### config.mk
export PLATFORM = asap7
export DESIGN_NAME = mem_stage_lsu
export DESIGN_NICKNAME = d
export VERILOG_FILES = /design/src/rtl/mem_stage_lsu.sv
export SDC_FILE = /design/constraint.sdc
export NUM_CORES = 1
export LEC_CHECK = 0
export ABC_AREA = 1
export BUFFER_PORTS_ARGS = -buffer_cell BUFx4_ASAP7_75t_R
export CAP_MARGIN = 0
export CORE_ASPECT_RATIO = 1.75
export CORE_MARGIN = 1.5
export CORE_UTILIZATION = 45
export CORNER = WC
export DETAILED_ROUTE_END_ITERATION = 12
export PLACE_DENSITY = 0.82
export SLEW_MARGIN = 20
export SYNTH_ARGS = -nofsm -noshare
export SYNTH_HDL_FRONTEND = slang
export SYNTH_SLANG_ARGS = --single-unit
### constraint.sdc
# times in ps, capacitances in fF
create_clock -name clk -period 490 [get_ports clk]
set_clock_uncertainty 5 [all_clocks]
set_input_delay 98 -clock clk [delete_from_list [all_inputs] [get_ports clk]]
set_output_delay 98 -clock clk [all_outputs]
set_load 10 [all_outputs]
### src/rtl/mem_stage_lsu.sv
// mem_stage_lsu: EX/MEM register, branch resolution and the data-memory req/ack access FSM.
// Optional build macro DM_TIMEOUT_EN adds an ack-wait watchdog with a sticky err_M output.
module mem_stage_lsu #(
   parameter int N       = 64,
   parameter int TIMEOUT = 16
) (
   input  logic         clk,
   input  logic         reset,
   input  logic         valid_E,
   input  logic [N-1:0] aluResult_E,
   input  logic [N-1:0] writeData_E,
   input  logic [N-1:0] PCBranch_E,
   input  logic         zero_E,
   input  logic         Branch_E,
   input  logic         MemRead_E,
   input  logic         MemWrite_E,
   input  logic         RegWrite_E,
   input  logic         MemtoReg_E,
   input  logic [4:0]   rd_E,
   output logic         stall_M,
   output logic         PCSrc_M,
   output logic [N-1:0] PCBranch_M,
   output logic         dm_req,
   output logic         dm_we,
   output logic [N-1:0] dm_addr,
   output logic [N-1:0] dm_wdata,
   input  logic         dm_ack,
   input  logic [N-1:0] dm_rdata,
   output logic         valid_M,
   output logic [N-1:0] readData_M,
   output logic [N-1:0] aluResult_M,
   output logic [4:0]   rd_M,
   output logic         RegWrite_M,
   output logic         MemtoReg_M
`ifdef DM_TIMEOUT_EN
   ,
   output logic         err_M
`endif
);

   typedef enum logic {IDLE = 1'b0, REQ = 1'b1} state_t;

   state_t       state, state_nxt;
   logic         Branch_M, MemRead_M, MemWrite_M, zero_M;
   logic         reg_write_q, memto_reg_q;
   logic         done;
   logic [N-1:0] writeData_M;
   logic [N-1:0] rdata_q;
   logic         load_en;
   logic         memop_E;
   logic         ack_hit;
   logic         timeout_hit;
   logic         is_load_M;

   // Only a surviving (not squashed) memory instruction starts an access.
   assign memop_E   = valid_E & ~PCSrc_M & (MemRead_E | MemWrite_E);
   assign is_load_M = MemRead_M & ~MemWrite_M;
   assign PCSrc_M   = valid_M & Branch_M & zero_M;

   assign dm_we      = MemWrite_M;
   assign dm_addr    = aluResult_M;
   assign dm_wdata   = writeData_M;
   assign RegWrite_M = valid_M & reg_write_q;
   assign MemtoReg_M = valid_M & memto_reg_q;

`ifdef DM_TIMEOUT_EN
   localparam int CNT_W = (TIMEOUT > 1) ? $clog2(TIMEOUT) : 1;
   localparam logic [CNT_W-1:0] TO_LAST = CNT_W'(TIMEOUT - 1);

   logic [CNT_W-1:0] wait_cnt;
   logic             err_q;

   assign timeout_hit = (state == REQ) & ~dm_ack & (wait_cnt == TO_LAST);
   assign err_M       = err_q;

   always_ff @(posedge clk or negedge reset) begin
      if (!reset) begin
         wait_cnt <= '0;
         err_q    <= 1'b0;
      end else begin
         if (load_en)
            wait_cnt <= '0;
         else if ((state == REQ) && !dm_ack)
            wait_cnt <= wait_cnt + 1'b1;
         if (timeout_hit)
            err_q <= 1'b1;
      end
   end
`else
   assign timeout_hit = 1'b0;
`endif

   // REQ is held exactly while the M-stage memop has not completed (memop & ~done).
   always_comb begin
      state_nxt = state;
      dm_req    = 1'b0;
      stall_M   = 1'b0;
      ack_hit   = 1'b0;
      if (state == REQ) begin
         dm_req  = 1'b1;
         ack_hit = dm_ack;
         stall_M = ~dm_ack;
         if (dm_ack || timeout_hit)
            state_nxt = IDLE;
      end
      load_en = ~stall_M;
      if (load_en)
         state_nxt = memop_E ? REQ : IDLE;
   end

   always_ff @(posedge clk or negedge reset) begin
      if (!reset)
         state <= IDLE;
      else
         state <= state_nxt;
   end

   // Load data is forwarded in the ack cycle so a zero-wait access costs no stall.
   always_comb begin
      readData_M = '0;
      if (done)
         readData_M = rdata_q;
      else if (dm_req && dm_ack && is_load_M)
         readData_M = dm_rdata;
   end

   // EX/MEM register
   always_ff @(posedge clk or negedge reset) begin
      if (!reset) begin
         valid_M     <= 1'b0;
         Branch_M    <= 1'b0;
         MemRead_M   <= 1'b0;
         MemWrite_M  <= 1'b0;
         zero_M      <= 1'b0;
         reg_write_q <= 1'b0;
         memto_reg_q <= 1'b0;
         aluResult_M <= '0;
         writeData_M <= '0;
         PCBranch_M  <= '0;
         rd_M        <= '0;
         done        <= 1'b0;
         rdata_q     <= '0;
      end else begin
         if (load_en) begin
            valid_M     <= valid_E & ~PCSrc_M;
            Branch_M    <= Branch_E;
            MemRead_M   <= MemRead_E;
            MemWrite_M  <= MemWrite_E;
            zero_M      <= zero_E;
            reg_write_q <= RegWrite_E;
            memto_reg_q <= MemtoReg_E;
            aluResult_M <= aluResult_E;
            writeData_M <= writeData_E;
            PCBranch_M  <= PCBranch_E;
            rd_M        <= rd_E;
            done        <= 1'b0;
         end else if (ack_hit || timeout_hit) begin
            done <= 1'b1;
         end
         if (ack_hit)
            rdata_q <= dm_rdata;
         else if (timeout_hit)
            rdata_q <= '0;
      end
   end

endmodule

==> results of run 1 <==
cell usage in the layout, fill, tap and decap left out:
| cell | instances |
|---|---|
| BUFx4_ASAP7_75t_R | 537 |
| NAND2x1_ASAP7_75t_R | 331 |
| DFFASRHQNx1_ASAP7_75t_R | 270 |
| TIEHIx1_ASAP7_75t_R | 270 |
| OA21x2_ASAP7_75t_R | 267 |
| INVx1_ASAP7_75t_R | 201 |
| BUFx6f_ASAP7_75t_R | 85 |
| OAI21x1_ASAP7_75t_R | 66 |
| OR2x2_ASAP7_75t_R | 64 |
| BUFx2_ASAP7_75t_R | 25 |
| BUFx16f_ASAP7_75t_R | 12 |
| BUFx3_ASAP7_75t_R | 10 |
| NOR2x1_ASAP7_75t_R | 6 |
| BUFx12f_ASAP7_75t_R | 6 |
| BUFx8_ASAP7_75t_R | 4 |
| BUFx10_ASAP7_75t_R | 4 |
| INVx3_ASAP7_75t_R | 3 |
| BUFx4f_ASAP7_75t_R | 3 |
| BUFx5_ASAP7_75t_R | 3 |
| INVx2_ASAP7_75t_R | 2 |
| NAND2x2_ASAP7_75t_R | 2 |
| AOI21x1_ASAP7_75t_R | 2 |
| INVx4_ASAP7_75t_R | 2 |
| NOR2x2_ASAP7_75t_R | 1 |
| AND2x2_ASAP7_75t_R | 1 |
| INVx8_ASAP7_75t_R | 1 |
| CKINVDCx6p67_ASAP7_75t_R | 1 |
worst min path at each step:
stage | from | to | slack, ps | depth (start not counted)
3_5_place_dp | rdata_q[37] | rdata_q[37] | 96 | 2
3_3_place_gp | rdata_q[61] | rdata_q[61] | 95 | 2
6_report | valid_E | valid_M | 11 | 3
2_1_floorplan | reset | Branch_M | 65 | 0
4_1_cts | reset | PCBranch_M[0] | 1 | 2
5_1_grt | aluResult_E[35] | aluResult_M[35] | 5 | 2
layer usage:
metal | routed length (um) | vias up | global-route usage | part of all wire
M1 | - | 5422 | - | -
M2 | 1790 | 7882 | 0.239 | 0.32
M3 | 2380 | 1259 | 0.205 | 0.43
M4 | 1030 | 240 | 0.0817 | 0.19
M5 | 344 | 2 | 0.0437 | 0.062
M6 | 0 | 0 | 0 | 0
M7 | 0 | - | 0 | 0
logic make-up after synthesis:
kind of cell | Yosys count | synth area share
buffers and inverters | 347 | 0.112
other | 1 | 0.000224
and+or+nand+nor | 405 | 0.182
AOI/OAI and AO/OA | 335 | 0.180
DFF | 270 | 0.525
worst max-delay path: stages (launching register included):
cell,delay (ps)
DFFASRHQNx1_ASAP7_75t_R,109
INVx3_ASAP7_75t_R,24
NAND2x2_ASAP7_75t_R,17
INVx2_ASAP7_75t_R,16
NAND2x2_ASAP7_75t_R,19
BUFx4f_ASAP7_75t_R,37
BUFx4f_ASAP7_75t_R,37
OAI21x1_ASAP7_75t_R,24
BUFx6f_ASAP7_75t_R,39
flip-flops by register name, indices dropped and copies added, names as in the netlist:
signal	count
PCBranch_M	64
aluResult_M	64
dm_wdata	64
rdata_q	64
rd_M	5
Branch_M	1
MemRead_M	1
dm_we	1
done	1
memto_reg_q	1
reg_write_q	1
state	1
valid_M	1
zero_M	1
power groups by stage:
stage               logic (W)  registers, W  clock network (W)
floorplan            0.000472      0.000594                  0
global placement     0.000646      0.000602                  0
detailed placement   0.000652      0.000602                  0
CTS                  0.000662      0.000595           0.000359
global route         0.000681      0.000599           0.000373
finish               0.000660      0.000595           0.000354
layout make-up:
type,instances,share of cell area
clock buffers,20,0.0188
clock inverters,6,0.00294
inverters,204,0.0323
multi-input cells,740,0.254
flip-flops and latches,270,0.368
well taps,202,0.0212
tie cells,270,0.0425
repair buffers,669,0.260
cell usage after synthesis:
| library cell | number | area [sq um] |
|---|---|---|
| OA21x2_ASAP7_75t_R | 267 | 27.3 |
| NAND2x2_ASAP7_75t_R | 2 | 0.292 |
| BUFx3_ASAP7_75t_R | 20 | 1.75 |
| AOI21x1_ASAP7_75t_R | 2 | 0.233 |
| INVx2_ASAP7_75t_R | 2 | 0.117 |
| INVx3_ASAP7_75t_R | 1 | 0.0729 |
| OR2x2_ASAP7_75t_R | 64 | 5.60 |
| OAI21x1_ASAP7_75t_R | 66 | 7.70 |
| AND2x2_ASAP7_75t_R | 1 | 0.0875 |
| BUFx2_ASAP7_75t_R | 103 | 7.51 |
| INVx1_ASAP7_75t_R | 201 | 8.79 |
| BUFx12f_ASAP7_75t_R | 6 | 1.57 |
| NOR2x1_ASAP7_75t_R | 7 | 0.612 |
| NAND2x1_ASAP7_75t_R | 331 | 29.0 |
| TIEHIx1_ASAP7_75t_R | 1 | 0.0437 |
| BUFx6f_ASAP7_75t_R | 14 | 2.04 |
| DFFASRHQNx1_ASAP7_75t_R | 270 | 102 |
per-stage QoR:
step                      hold WS [ps]  setup TNS, ps  total power [W]  instances
final                             11.5          -3948          0.00161       2381
after global routing              4.72          -5027          0.00165       2381
after CTS                         1.05          -3584          0.00162       2378
after detailed placement          96.0              0          0.00125       2337
after global placement            95.0              0          0.00125       2337
after floorplan                   64.8              0          0.00107       1627
timing repair:
action                                 4_1_cts  5_1_grt
setup buffers                                8        2
setup endpoints to repair                   66       64
cloned                                       6        0
hold buffers                                 1        1
endpoints found under the hold margin       50        3
gates resized for setup                    157        1
pin swaps                                    2        1
==> impl_summary.log, run 1 <==
[metrics] switching share of power: 0.396
[metrics] iteration count of the initial detailed-routing pass: 4
[metrics] highest achievable clock rate: 1.82 GHz
[metrics] Post-DP HPWL: 4550 um
[metrics] result of the run: complete, but fails checks
[metrics] post-synthesis to final-layout area growth: 42.7%
[metrics] worst setup margin: -60.3 ps
[metrics] netlist area before placement: 195 sq um
[metrics] synthesized area per cell: roughly 0.14 sq um
[metrics] leak pwr: approximately 3200 nW
[metrics] clock sink count: 270
[metrics] combined global-route utilization of all metal layers: 0.114
[metrics] library cells used by synthesis: 17
[metrics] share of post-route cells with drive strength above 1: 0.474
[metrics] Longest Clk Path Bufs: 3
[metrics] number of flip-flops and latches in the synthesized netlist: 270
[metrics] antenna-violating nets left: 0
[metrics] DP Worst Slack: around 22 ps
[metrics] overall die area: 572 sq um
[metrics] Die Ht: 30.5 um
[metrics] worst supply voltage drop on vdd: approximately 4.4 mV
[metrics] end of the critical path: readData_M[54]
[metrics] clock insertion delay at the later pin of the skew report: 122 ps
[metrics] register area share after synthesis: 0.525
[metrics] horizontal die dimension: 18.7 um
[metrics] Clock transition at path regs: 26 ps
[metrics] Mapped Cells: 1358
[metrics] worst-case register-to-register setup slack: -18 ps
[metrics] number of CTS-inserted buffers: 15
[metrics] number of cells traversed by the worst register-to-register path: 8
[metrics] total number of yosys warnings: 1
[metrics] relative contribution of combinational cells to total power: 0.410
[metrics] RSZ-0062 raised after global routing: yes
[metrics] routed len/inst: 2.33 um
[metrics] failing checks: negative setup slack
[metrics] CTS HTree Levels: 1
[metrics] combined area of the multi-input logic cells: a little over 70 sq um
[metrics] global-route wire length before repair: between 8000 and 9000 um
[metrics] total non-filler cell area in the finished layout: 278 sq um
[metrics] initial standard-cell utilization of the core: 0.455
[metrics] grt total ovfl: 0
[metrics] count of pins over their slew limit: 0
[metrics] Hold Path Class: input pin to flip-flop
[metrics] count of inserted antenna diode cells: 0
[metrics] total detailed-routing wirelength: about 5500 um
[metrics] max-cap violations: 0
[metrics] highest net fanout along the worst path: 6
[metrics] register cell area after layout: between 100 and 150 sq um
[metrics] total net switching power: 0.000637 W
[metrics] Final Hold Fails: 0
[metrics] period utilization: 1.12
[metrics] CTS Root Cell: BUFx8_ASAP7_75t_R
[metrics] via count of the first global-routing pass: 14000
[metrics] arrival time at the worst endpoint: 447 ps
[metrics] end-of-flow core utilization: 0.649
[metrics] total number of vias: 14800
[metrics] critical register-to-register path endpoint: rdata_q[31]
[metrics] sequential cell fraction of total power: 0.370
[metrics] per-cell via count in the routed design: between 6 and 7
[metrics] number of standard-cell rows in the floorplan: between 100 and 150
[metrics] Worst Max-Slew Pin Slew: roughly 210 ps
[metrics] I/O pins: 603
[metrics] start point of the critical path: state
[metrics] Setup Viol. Count Final: 91
[metrics] final layout net count: ~2400
[metrics] Clock Power Share: 0.220
[metrics] CTS tree: built
[metrics] Core ar.: 429 sq um
[metrics] Power per Cell Area: 5790 nW/um^2
[metrics] startpoint of the lowest-slack register-to-register path: state
[metrics] crit end category: primary output
[metrics] maximum number of pins on one net before global-route repair: 87
[metrics] cell internal power dissipation: about 0.00097 W
[metrics] fill cell count: 1966
[metrics] crit start category: flip-flop
[metrics] critical path type: flip-flop to primary output
[metrics] final weighted congestion in routability-driven placement: 0.598
[metrics] Placed Area: 267 sq um
[metrics] Max-Slew Margin vs Limit: 0.342
[metrics] Residual DRC: 0
[metrics] 1st-iter DRT viols: 252
[metrics] number of I/O port buffers: 602
[metrics] required time at the worst-slack endpoint: 387 ps
[metrics] clock period minus final worst setup slack: 550 ps
Note: power is estimated with default switching activity, not from simulation.
==> run 2: changes to the inputs <==
--- a/config.mk
+++ b/config.mk
@@ -5,7 +5,6 @@
 export SDC_FILE = /design/constraint.sdc
 export NUM_CORES = 1
 export LEC_CHECK = 0
-export ABC_AREA = 1
 export BUFFER_PORTS_ARGS = -buffer_cell BUFx4_ASAP7_75t_R
 export CAP_MARGIN = 0
 export CORE_ASPECT_RATIO = 1.75
==> impl_summary.log, run 2 <==
[metrics] total number of yosys warnings: 1 (unchanged)
[metrics] Hold Path Class: input pin to flip-flop
[metrics] Main synth FF type: DFFASRHQNx1_ASAP7_75t_R
[metrics] routed len/inst: 2.39 um (+2.8%)
[metrics] worst supply voltage drop on vdd: 3.76 mV (-15%)
[metrics] synthesized area per cell: 0.147 sq um (+2.5%)
[metrics] Worst Max-Slew Pin Slew: 243 ps (+32.6 ps)
[metrics] Max-Slew Margin vs Limit: 0.240 (-0.102)
[metrics] highest achievable clock rate: 1.82 GHz (+0.32%)
[metrics] clock insertion delay at the later pin of the skew report: 118 ps (-4 ps)
[metrics] cell-by-cell trace of the critical path: INVx2 > AND5x2 > BUFx12f > AO22x1 > BUFx6f
[metrics] Mapped Cells: 1290 (-5.0%)
[metrics] most common cell in the synthesized netlist: DFFASRHQNx1_ASAP7_75t_R
[metrics] relative contribution of combinational cells to total power: 0.429 (+0.019)
[metrics] highest net fanout along the worst path: 37 (+31)
[metrics] Longest Clk Path Bufs: 3 (unchanged)
[metrics] final standard cell count with taps included and fillers excluded: 2275 (-4.5%)
[metrics] post-synthesis to final-layout area growth: 41.5%
[metrics] Clock transition at path regs: 27 ps (about the same)
[metrics] DP Worst Slack: 26.6 ps (+4.24 ps)
[metrics] arrival time at the worst endpoint: 446 ps (-2 ps)
[metrics] CTS HTree Levels: 1 (unchanged)
[metrics] xor-xnor portion of the synthesized cell area: 0 (unchanged)
[metrics] Clock Power Share: 0.225 (+0.005)
[metrics] library cells used by synthesis: 23 (+6)
[metrics] total detailed-routing wirelength: 5440 um (-1.8%)
[metrics] Residual DRC: 0 (unchanged)
[metrics] netlist area before placement: 190 sq um (-2.7%)
[metrics] horizontal die dimension: 18.5 um (-1.1%)
[metrics] critical path type: flip-flop to primary output
[metrics] cell internal power dissipation: 0.000914 W (-5.6%)
[metrics] failing checks: negative setup slack
[metrics] number of flip-flops and latches in the synthesized netlist: 270 (unchanged)
[metrics] iteration count of the initial detailed-routing pass: 5 (+1)
[metrics] Die Ht: 30.2 um (-1.2%)
[metrics] CTS tree: built
[metrics] initial standard-cell utilization of the core: 0.453 (-0.00152)
[metrics] count of pins over their slew limit: 0 (unchanged)
[metrics] final weighted congestion in routability-driven placement: 0.570 (-4.6%)
[metrics] register area share after synthesis: 0.539 (+0.0144)
[metrics] per-cell via count in the routed design: 6.29 (+1.2%)
[metrics] total non-filler cell area in the finished layout: 268 sq um (-3.5%)
[metrics] grt total ovfl: 0 (unchanged)
[metrics] switching share of power: 0.390 (-0.00571)
[metrics] most frequent cells after synthesis: DFFASRHQNx1_ASAP7_75t_R (270), INVx1_ASAP7_75t_R (266), AND2x2_ASAP7_75t_R (140)
[metrics] Core ar.: 418 sq um (-2.4%)
[metrics] antenna-violating nets left: 0 (unchanged)
[metrics] cell taking the most area after synthesis: DFFASRHQNx1_ASAP7_75t_R
[metrics] dominant combinational cell family by area after synthesis: compound AO/OA/AOI/OAI gates
[metrics] stage delay of the slowest cell on the critical path: 100 ps (-10 ps)
[metrics] Final Hold Fails: 0 (unchanged)
[metrics] commonest non-fill, non-tap cell in the layout: BUFx4_ASAP7_75t_R
[metrics] Post-DP HPWL: 4290 um (-5.7%)
[metrics] total net switching power: 0.000588 W (-7.8%)
[metrics] maximum number of pins on one net before global-route repair: 96 (+10%)
[metrics] share of post-route cells with drive strength above 1: 0.480 (+0.00641)
[metrics] end-of-flow core utilization: 0.642 (-0.00754)
[metrics] number of standard-cell rows in the floorplan: 100 (-0.99%)
[metrics] CTS Root Cell: BUFx8_ASAP7_75t_R
[metrics] via count of the first global-routing pass: 13600 (-3.1%)
[metrics] sequential cell fraction of total power: 0.347 (-0.023)
[metrics] Simple-Gate Fraction of Synth Area: 0.147 (-0.0356)
[metrics] max-cap violations: 0 (unchanged)
[metrics] crit start category: flip-flop
[metrics] commonest non-fill, non-tap cells in the layout: BUFx4_ASAP7_75t_R (535), DFFASRHQNx1_ASAP7_75t_R (270), TIEHIx1_ASAP7_75t_R (270)
[metrics] share of the synthesized area in the top cell type: 0.539 (+0.0144)
[metrics] number of I/O port buffers: 602 (unchanged)
[metrics] I/O pins: 603 (unchanged)
[metrics] global-route wire length before repair: 8070 um (-2.1%)
[metrics] RSZ-0062 raised after global routing: yes
[metrics] total number of vias: 14300 (-3.3%)
[metrics] Setup Viol. Count Final: 64 (-30%)
[metrics] combined global-route utilization of all metal layers: 0.113 (-0.000543)
[metrics] clock period minus final worst setup slack: 549 ps (-1.77 ps)
[metrics] post-route worst hold slack: 14.1 ps (+2.65 ps)
[metrics] Power per Cell Area: 5610 nW/um^2 (-3.1%)
[metrics] crit end category: primary output
[metrics] worst setup margin: -58.6 ps (+1.77 ps)
[metrics] required time at the worst-slack endpoint: 387 ps (about the same)
[metrics] clock sink count: 270 (unchanged)
[metrics] number of CTS-inserted buffers: 14 (-1)
[metrics] 1st-iter DRT viols: 289 (+15%)
[metrics] Adder-Cell Fraction of Synth Area: 0 (unchanged)
[metrics] fraction of registers with async set or reset after synthesis: 1.00 (unchanged)
[metrics] critical path's slowest cell: DFFASRHQNx1_ASAP7_75t_R
[metrics] post-placement cell count: 2245 (-3.9%)
[metrics] period utilization: 1.12 (-0.00361)
[metrics] leak pwr: 3270 nW (+0.75%)
[metrics] fraction of the mapped netlist area in compound gates: 0.179 (-0.00134)
[metrics] count of inserted antenna diode cells: 0 (unchanged)
[metrics] overall die area: 559 sq um (-2.3%)
[metrics] result of the run: complete, but fails checks
[metrics] final layout net count: 2340 (-4.1%)
[metrics] Area contributors post-synth: DFFASRHQNx1_ASAP7_75t_R (54%), AO21x2_ASAP7_75t_R (7.0%), AND2x2_ASAP7_75t_R (6.5%)
[metrics] Placed Area: 258 sq um (-3.1%)
run 2: through the flow:
step / setup TNS [ps] / total power [W]
6_report: -3144 / 0.00151
4_1_cts: -3108 / 0.00151
2_1_floorplan: 0 / 0.000993
5_1_grt: -4197 / 0.00155
3_3_place_gp: 0 / 0.00116
3_5_place_dp: 0 / 0.00117
run 2: area by class of cell:
class / count / area (sq um)
Fill cell: 1895 / 150
Sequential cell: 270 / 102
Timing Repair Buffer: 634 / 69.1
Multi-Input combinational cell: 609 / 61.9
Inverter: 268 / 11.9
Tie cell: 270 / 11.8
Tap cell: 200 / 5.83
Clock buffer: 21 / 5.25
Timing Repair inverter: 2 / 0.233
Clock inverter: 1 / 0.0875
run 2: final timing paths:
path | from | to | slack [ps] | depth (start not counted)
setup / recovery | state | readData_M[54] | -59 | 5
hold / removal | writeData_E[1] | dm_wdata[1] | 14 | 2
setup reg to reg | state | dm_wdata[8] | 11 | 5
hold reg to reg | zero_M | zero_M | 76 | 1
max in group asynchronous | reset | aluResult_M[11] | 241 | 5
min in group asynchronous | reset | aluResult_M[53] | 20 | 3
run 2: routing by layer:
layer / GRT usage / wire length, um / vias up
M1: - / - / 5218
M2: 0.230 / 1700 / 7479
M3: 0.209 / 2380 / 1337
M4: 0.0777 / 984 / 282
M5: 0.0464 / 382 / 0
M6: 0 / 0 / 0
M7: 0 / 0 / -
run 2: critical path, delay by kind of cell, from the launching register on:
| family | cells | cell delay (ps) |
|---|---|---|
| buf+inv | 3 | 101 |
| simple gates | 1 | 63 |
| flops | 1 | 100 |
| compound gates | 1 | 50 |
run 2: cell families after synthesis:
family,Yosys count
compound gates,334
simple gates,275
buf+inv,410
flops,270
other cells,1
run 2: power groups by stage:
| stage | Clock, W | Combinational [W] | Sequential (W) |
|---|---|---|---|
| finish | 0.000338 | 0.000646 | 0.000522 |
| global route | 0.000355 | 0.000666 | 0.000524 |
| CTS | 0.000342 | 0.000644 | 0.000522 |
| detailed placement | 0 | 0.000635 | 0.000531 |
| global placement | 0 | 0.000631 | 0.000530 |
| floorplan | 0 | 0.000464 | 0.000528 |
run 2: timing repair:
item,in CTS,in global routing
setup endpoints to repair,66,81
gates cloned,2,0
hold buffers,1,1
hold endpoints to repair,74,18
pin swaps,1,0
resized for setup,136,8
setup buffers,2,0
==> run 3: changes to the inputs <==
--- a/config.mk
+++ b/config.mk
@@ -11,8 +11,9 @@
 export CORE_MARGIN = 1.5
 export CORE_UTILIZATION = 45
 export CORNER = WC
+export CTS_CLUSTER_DIAMETER = 10
 export DETAILED_ROUTE_END_ITERATION = 12
-export PLACE_DENSITY = 0.82
+export PLACE_DENSITY_LB_ADDON = 0.1
 export SLEW_MARGIN = 20
 export SYNTH_ARGS = -nofsm -noshare
 export SYNTH_HDL_FRONTEND = slang
==> impl_summary.log, run 3 (synthesized netlist as in run 2, its figures left out) <==
[metrics] result of the run: complete, but fails checks
[metrics] failing checks: negative setup slack
[metrics] highest achievable clock rate: 1.84 GHz (+0.74%)
[metrics] commonest non-fill, non-tap cells in the layout: BUFx4_ASAP7_75t_R (535), DFFASRHQNx1_ASAP7_75t_R (270), TIEHIx1_ASAP7_75t_R (270)
[metrics] max-cap violations: 0 (unchanged)
[metrics] worst-case register-to-register setup slack: 43 ps (+31 ps)
[metrics] arrival time at the worst endpoint: 442 ps (-4 ps)
[metrics] Power per Cell Area: 5570 nW/um^2 (-0.72%)
[metrics] Final Hold Fails: 0 (unchanged)
[metrics] final standard cell count with taps included and fillers excluded: 2288 (+0.57%)
[metrics] end of the critical path: readData_M[50]
[metrics] M4 wire len: 1080 um (+9.2%)
[metrics] via count of the first global-routing pass: 13500 (-0.53%)
[metrics] worst supply voltage drop on vdd: 3.14 mV (-16%)
[metrics] per-cell via count in the routed design: 6.31 (+0.29%)
[metrics] end-of-flow core utilization: 0.644 (+0.00209)
[metrics] M2 routed wirelength after detailed routing: 1880 um (+11%)
[metrics] crit start category: flip-flop
[metrics] I/O pins: 603 (unchanged)
[metrics] count of pins over their slew limit: 0 (unchanged)
[metrics] M3 routed wirelength: 2230 um (-6.2%)
[metrics] Clock transition at path regs: 29 ps (+2 ps)
[metrics] period utilization: 1.11 (-0.00819)
[metrics] highest net fanout along the worst path: 19 (-49%)
[metrics] Post-DP HPWL: 4370 um (+1.8%)
[metrics] Setup TNS: -3016 ps (+127 ps)
[metrics] Worst Max-Slew Pin Slew: 167 ps (-76.0 ps)
[metrics] share of post-route cells with drive strength above 1: 0.486 (+0.00563)
[metrics] number of CTS-inserted buffers: 15 (+1)
[metrics] final weighted congestion in routability-driven placement: 0.575 (+0.81%)
[metrics] 1st-iter DRT viols: 366 (+27%)
[metrics] overall die area: 559 sq um (unchanged)
[metrics] RSZ-0062 raised after global routing: yes
[metrics] number of I/O port buffers: 602 (unchanged)
[metrics] final layout net count: 2354 (+0.60%)
[metrics] critical path type: flip-flop to primary output
[metrics] iteration count of the initial detailed-routing pass: 4 (-1)
[metrics] M2 usage in global routing: 0.252 (+0.0218)
[metrics] clock period minus final worst setup slack: 545 ps (-4.01 ps)
[metrics] M3 global-route usage: 0.195 (-0.0143)
[metrics] worst setup margin: -54.6 ps (+4.01 ps)
[metrics] Setup Viol. Count Final: 64 (unchanged)
[metrics] CTS Root Cell: BUFx8_ASAP7_75t_R
[metrics] critical register-to-register path endpoint: aluResult_M[51]
[metrics] crit end category: primary output
[metrics] post-route worst hold slack: 11.7 ps (-2.41 ps)
[metrics] start point of the critical path: MemRead_M
[metrics] global-route wire length before repair: 8140 um (+0.88%)
[metrics] startpoint of the lowest-slack register-to-register path: state
[metrics] required time at the worst-slack endpoint: 387 ps (about the same)
[metrics] global routing's busiest layer: M2
[metrics] Hold Path Class: input pin to flip-flop
[metrics] clock sink count: 270 (unchanged)
[metrics] Residual DRC: 0 (unchanged)
[metrics] Max-Slew Margin vs Limit: 0.478 (+0.238)
[metrics] initial standard-cell utilization of the core: 0.453 (unchanged)
[metrics] post-synthesis to final-layout area growth: 41.9%
[metrics] total detailed-routing wirelength: 5530 um (+1.6%)
[metrics] horizontal die dimension: 18.5 um (unchanged)
[metrics] CTS HTree Levels: 1 (unchanged)
[metrics] Die Ht: 30.2 um (unchanged)
[metrics] Core ar.: 418 sq um (unchanged)
[metrics] combined global-route utilization of all metal layers: 0.115 (+0.00174)
[metrics] count of inserted antenna diode cells: 0 (unchanged)
[metrics] antenna-violating nets left: 0 (unchanged)
[metrics] number of standard-cell rows in the floorplan: 100 (unchanged)
[metrics] number of cells traversed by the worst register-to-register path: 7 (+2)
[metrics] grt total ovfl: 0 (unchanged)
[metrics] clock insertion delay at the later pin of the skew report: 116 ps (-2 ps)
[metrics] CTS tree: built
[metrics] routed len/inst: 2.42 um (+1.0%)
[metrics] leak pwr: 3290 nW (+0.68%)
[metrics] DP Worst Slack: 21.0 ps (-5.59 ps)
[metrics] M4 Use GR: 0.0879 (+0.0102)
[metrics] commonest non-fill, non-tap cell in the layout: BUFx4_ASAP7_75t_R
[metrics] maximum number of pins on one net before global-route repair: 67 (-30%)
[metrics] total number of vias: 14400 (+0.87%)
[metrics] post-placement cell count: 2255 (+0.45%)
[metrics] Longest Clk Path Bufs: 3 (unchanged)
-- run 3: cell types whose count changed in the layout (fill, tap and decap cells not counted), moves of 3 or more --
cell	delta
BUFx6f_ASAP7_75t_R	+6
BUFx5_ASAP7_75t_R	-3
AO22x2_ASAP7_75t_R	+5
AO22x1_ASAP7_75t_R	-5
BUFx3_ASAP7_75t_R	+11
-- run 3: layer usage --
metal  up-vias  part of all wire
M7           -                 0
M6           0                 0
M5           6             0.061
M4         281              0.19
M3        1280              0.40
M2        7628              0.34
M1        5245                 -
-- run 3: layout make-up --
cell class | count | area (sq um)
fillers | 2183 | 149
inverters | 268 | 11.9
repair inverters | 2 | 0.233
repair buffers | 647 | 70.2
clock inverters | 1 | 0.0729
flip-flops and latches | 270 | 102
tie cells | 270 | 11.8
multi-input cells | 609 | 62.0
clock buffers | 21 | 5.02
well taps | 200 | 5.83
-- run 3: how the worst min path moves through the flow --
| stage | to | start | slack (ps) | depth (start not counted) |
|---|---|---|---|---|
| floorplan | Branch_M | reset | 65 | 0 |
| global placement | Branch_M | Branch_M | 78 | 1 |
| detailed placement | Branch_M | Branch_M | 79 | 1 |
| CTS | aluResult_M[17] | reset | 2 | 2 |
| global route | PCBranch_M[43] | PCBranch_E[43] | 7 | 2 |
| finish | aluResult_M[40] | aluResult_E[40] | 12 | 2 |
-- run 3: critical path: stages (launching register included) --
cell,delay (ps)
DFFASRHQNx1_ASAP7_75t_R,86
INVx1_ASAP7_75t_R,25
AND5x2_ASAP7_75t_R,74
BUFx6f_ASAP7_75t_R,45
AO22x1_ASAP7_75t_R,49
BUFx6f_ASAP7_75t_R,38
-- run 3: what timing repair did --
item / in CTS / in global routing
hold endpoints to repair: 57 / 4
resized for setup: 144 / 9
hold buffers: 1 / 1
setup buffers: 1 / 4
pin swaps: 0 / 1
cloned: 1 / 1
setup endpoints to repair: 66 / 66
-- run 3: report_power, final --
group | internal, W | switching (W) | leakage [nW] | total [W]
logic | 0.000241 | 0.000405 | 2540 | 0.000648
registers | 0.000501 | 0.0000198 | 648 | 0.000522
clock network | 0.000165 | 0.000164 | 106 | 0.000329
total | 0.000907 | 0.000589 | 3290 | 0.00150
-- run 3: per-stage QoR --
stage	total power (W)	cell area, sq um
floorplan	0.000993	202
global placement	0.00117	259
detailed placement	0.00117	259
CTS	0.00150	268
global route	0.00154	269
finish	0.00150	269
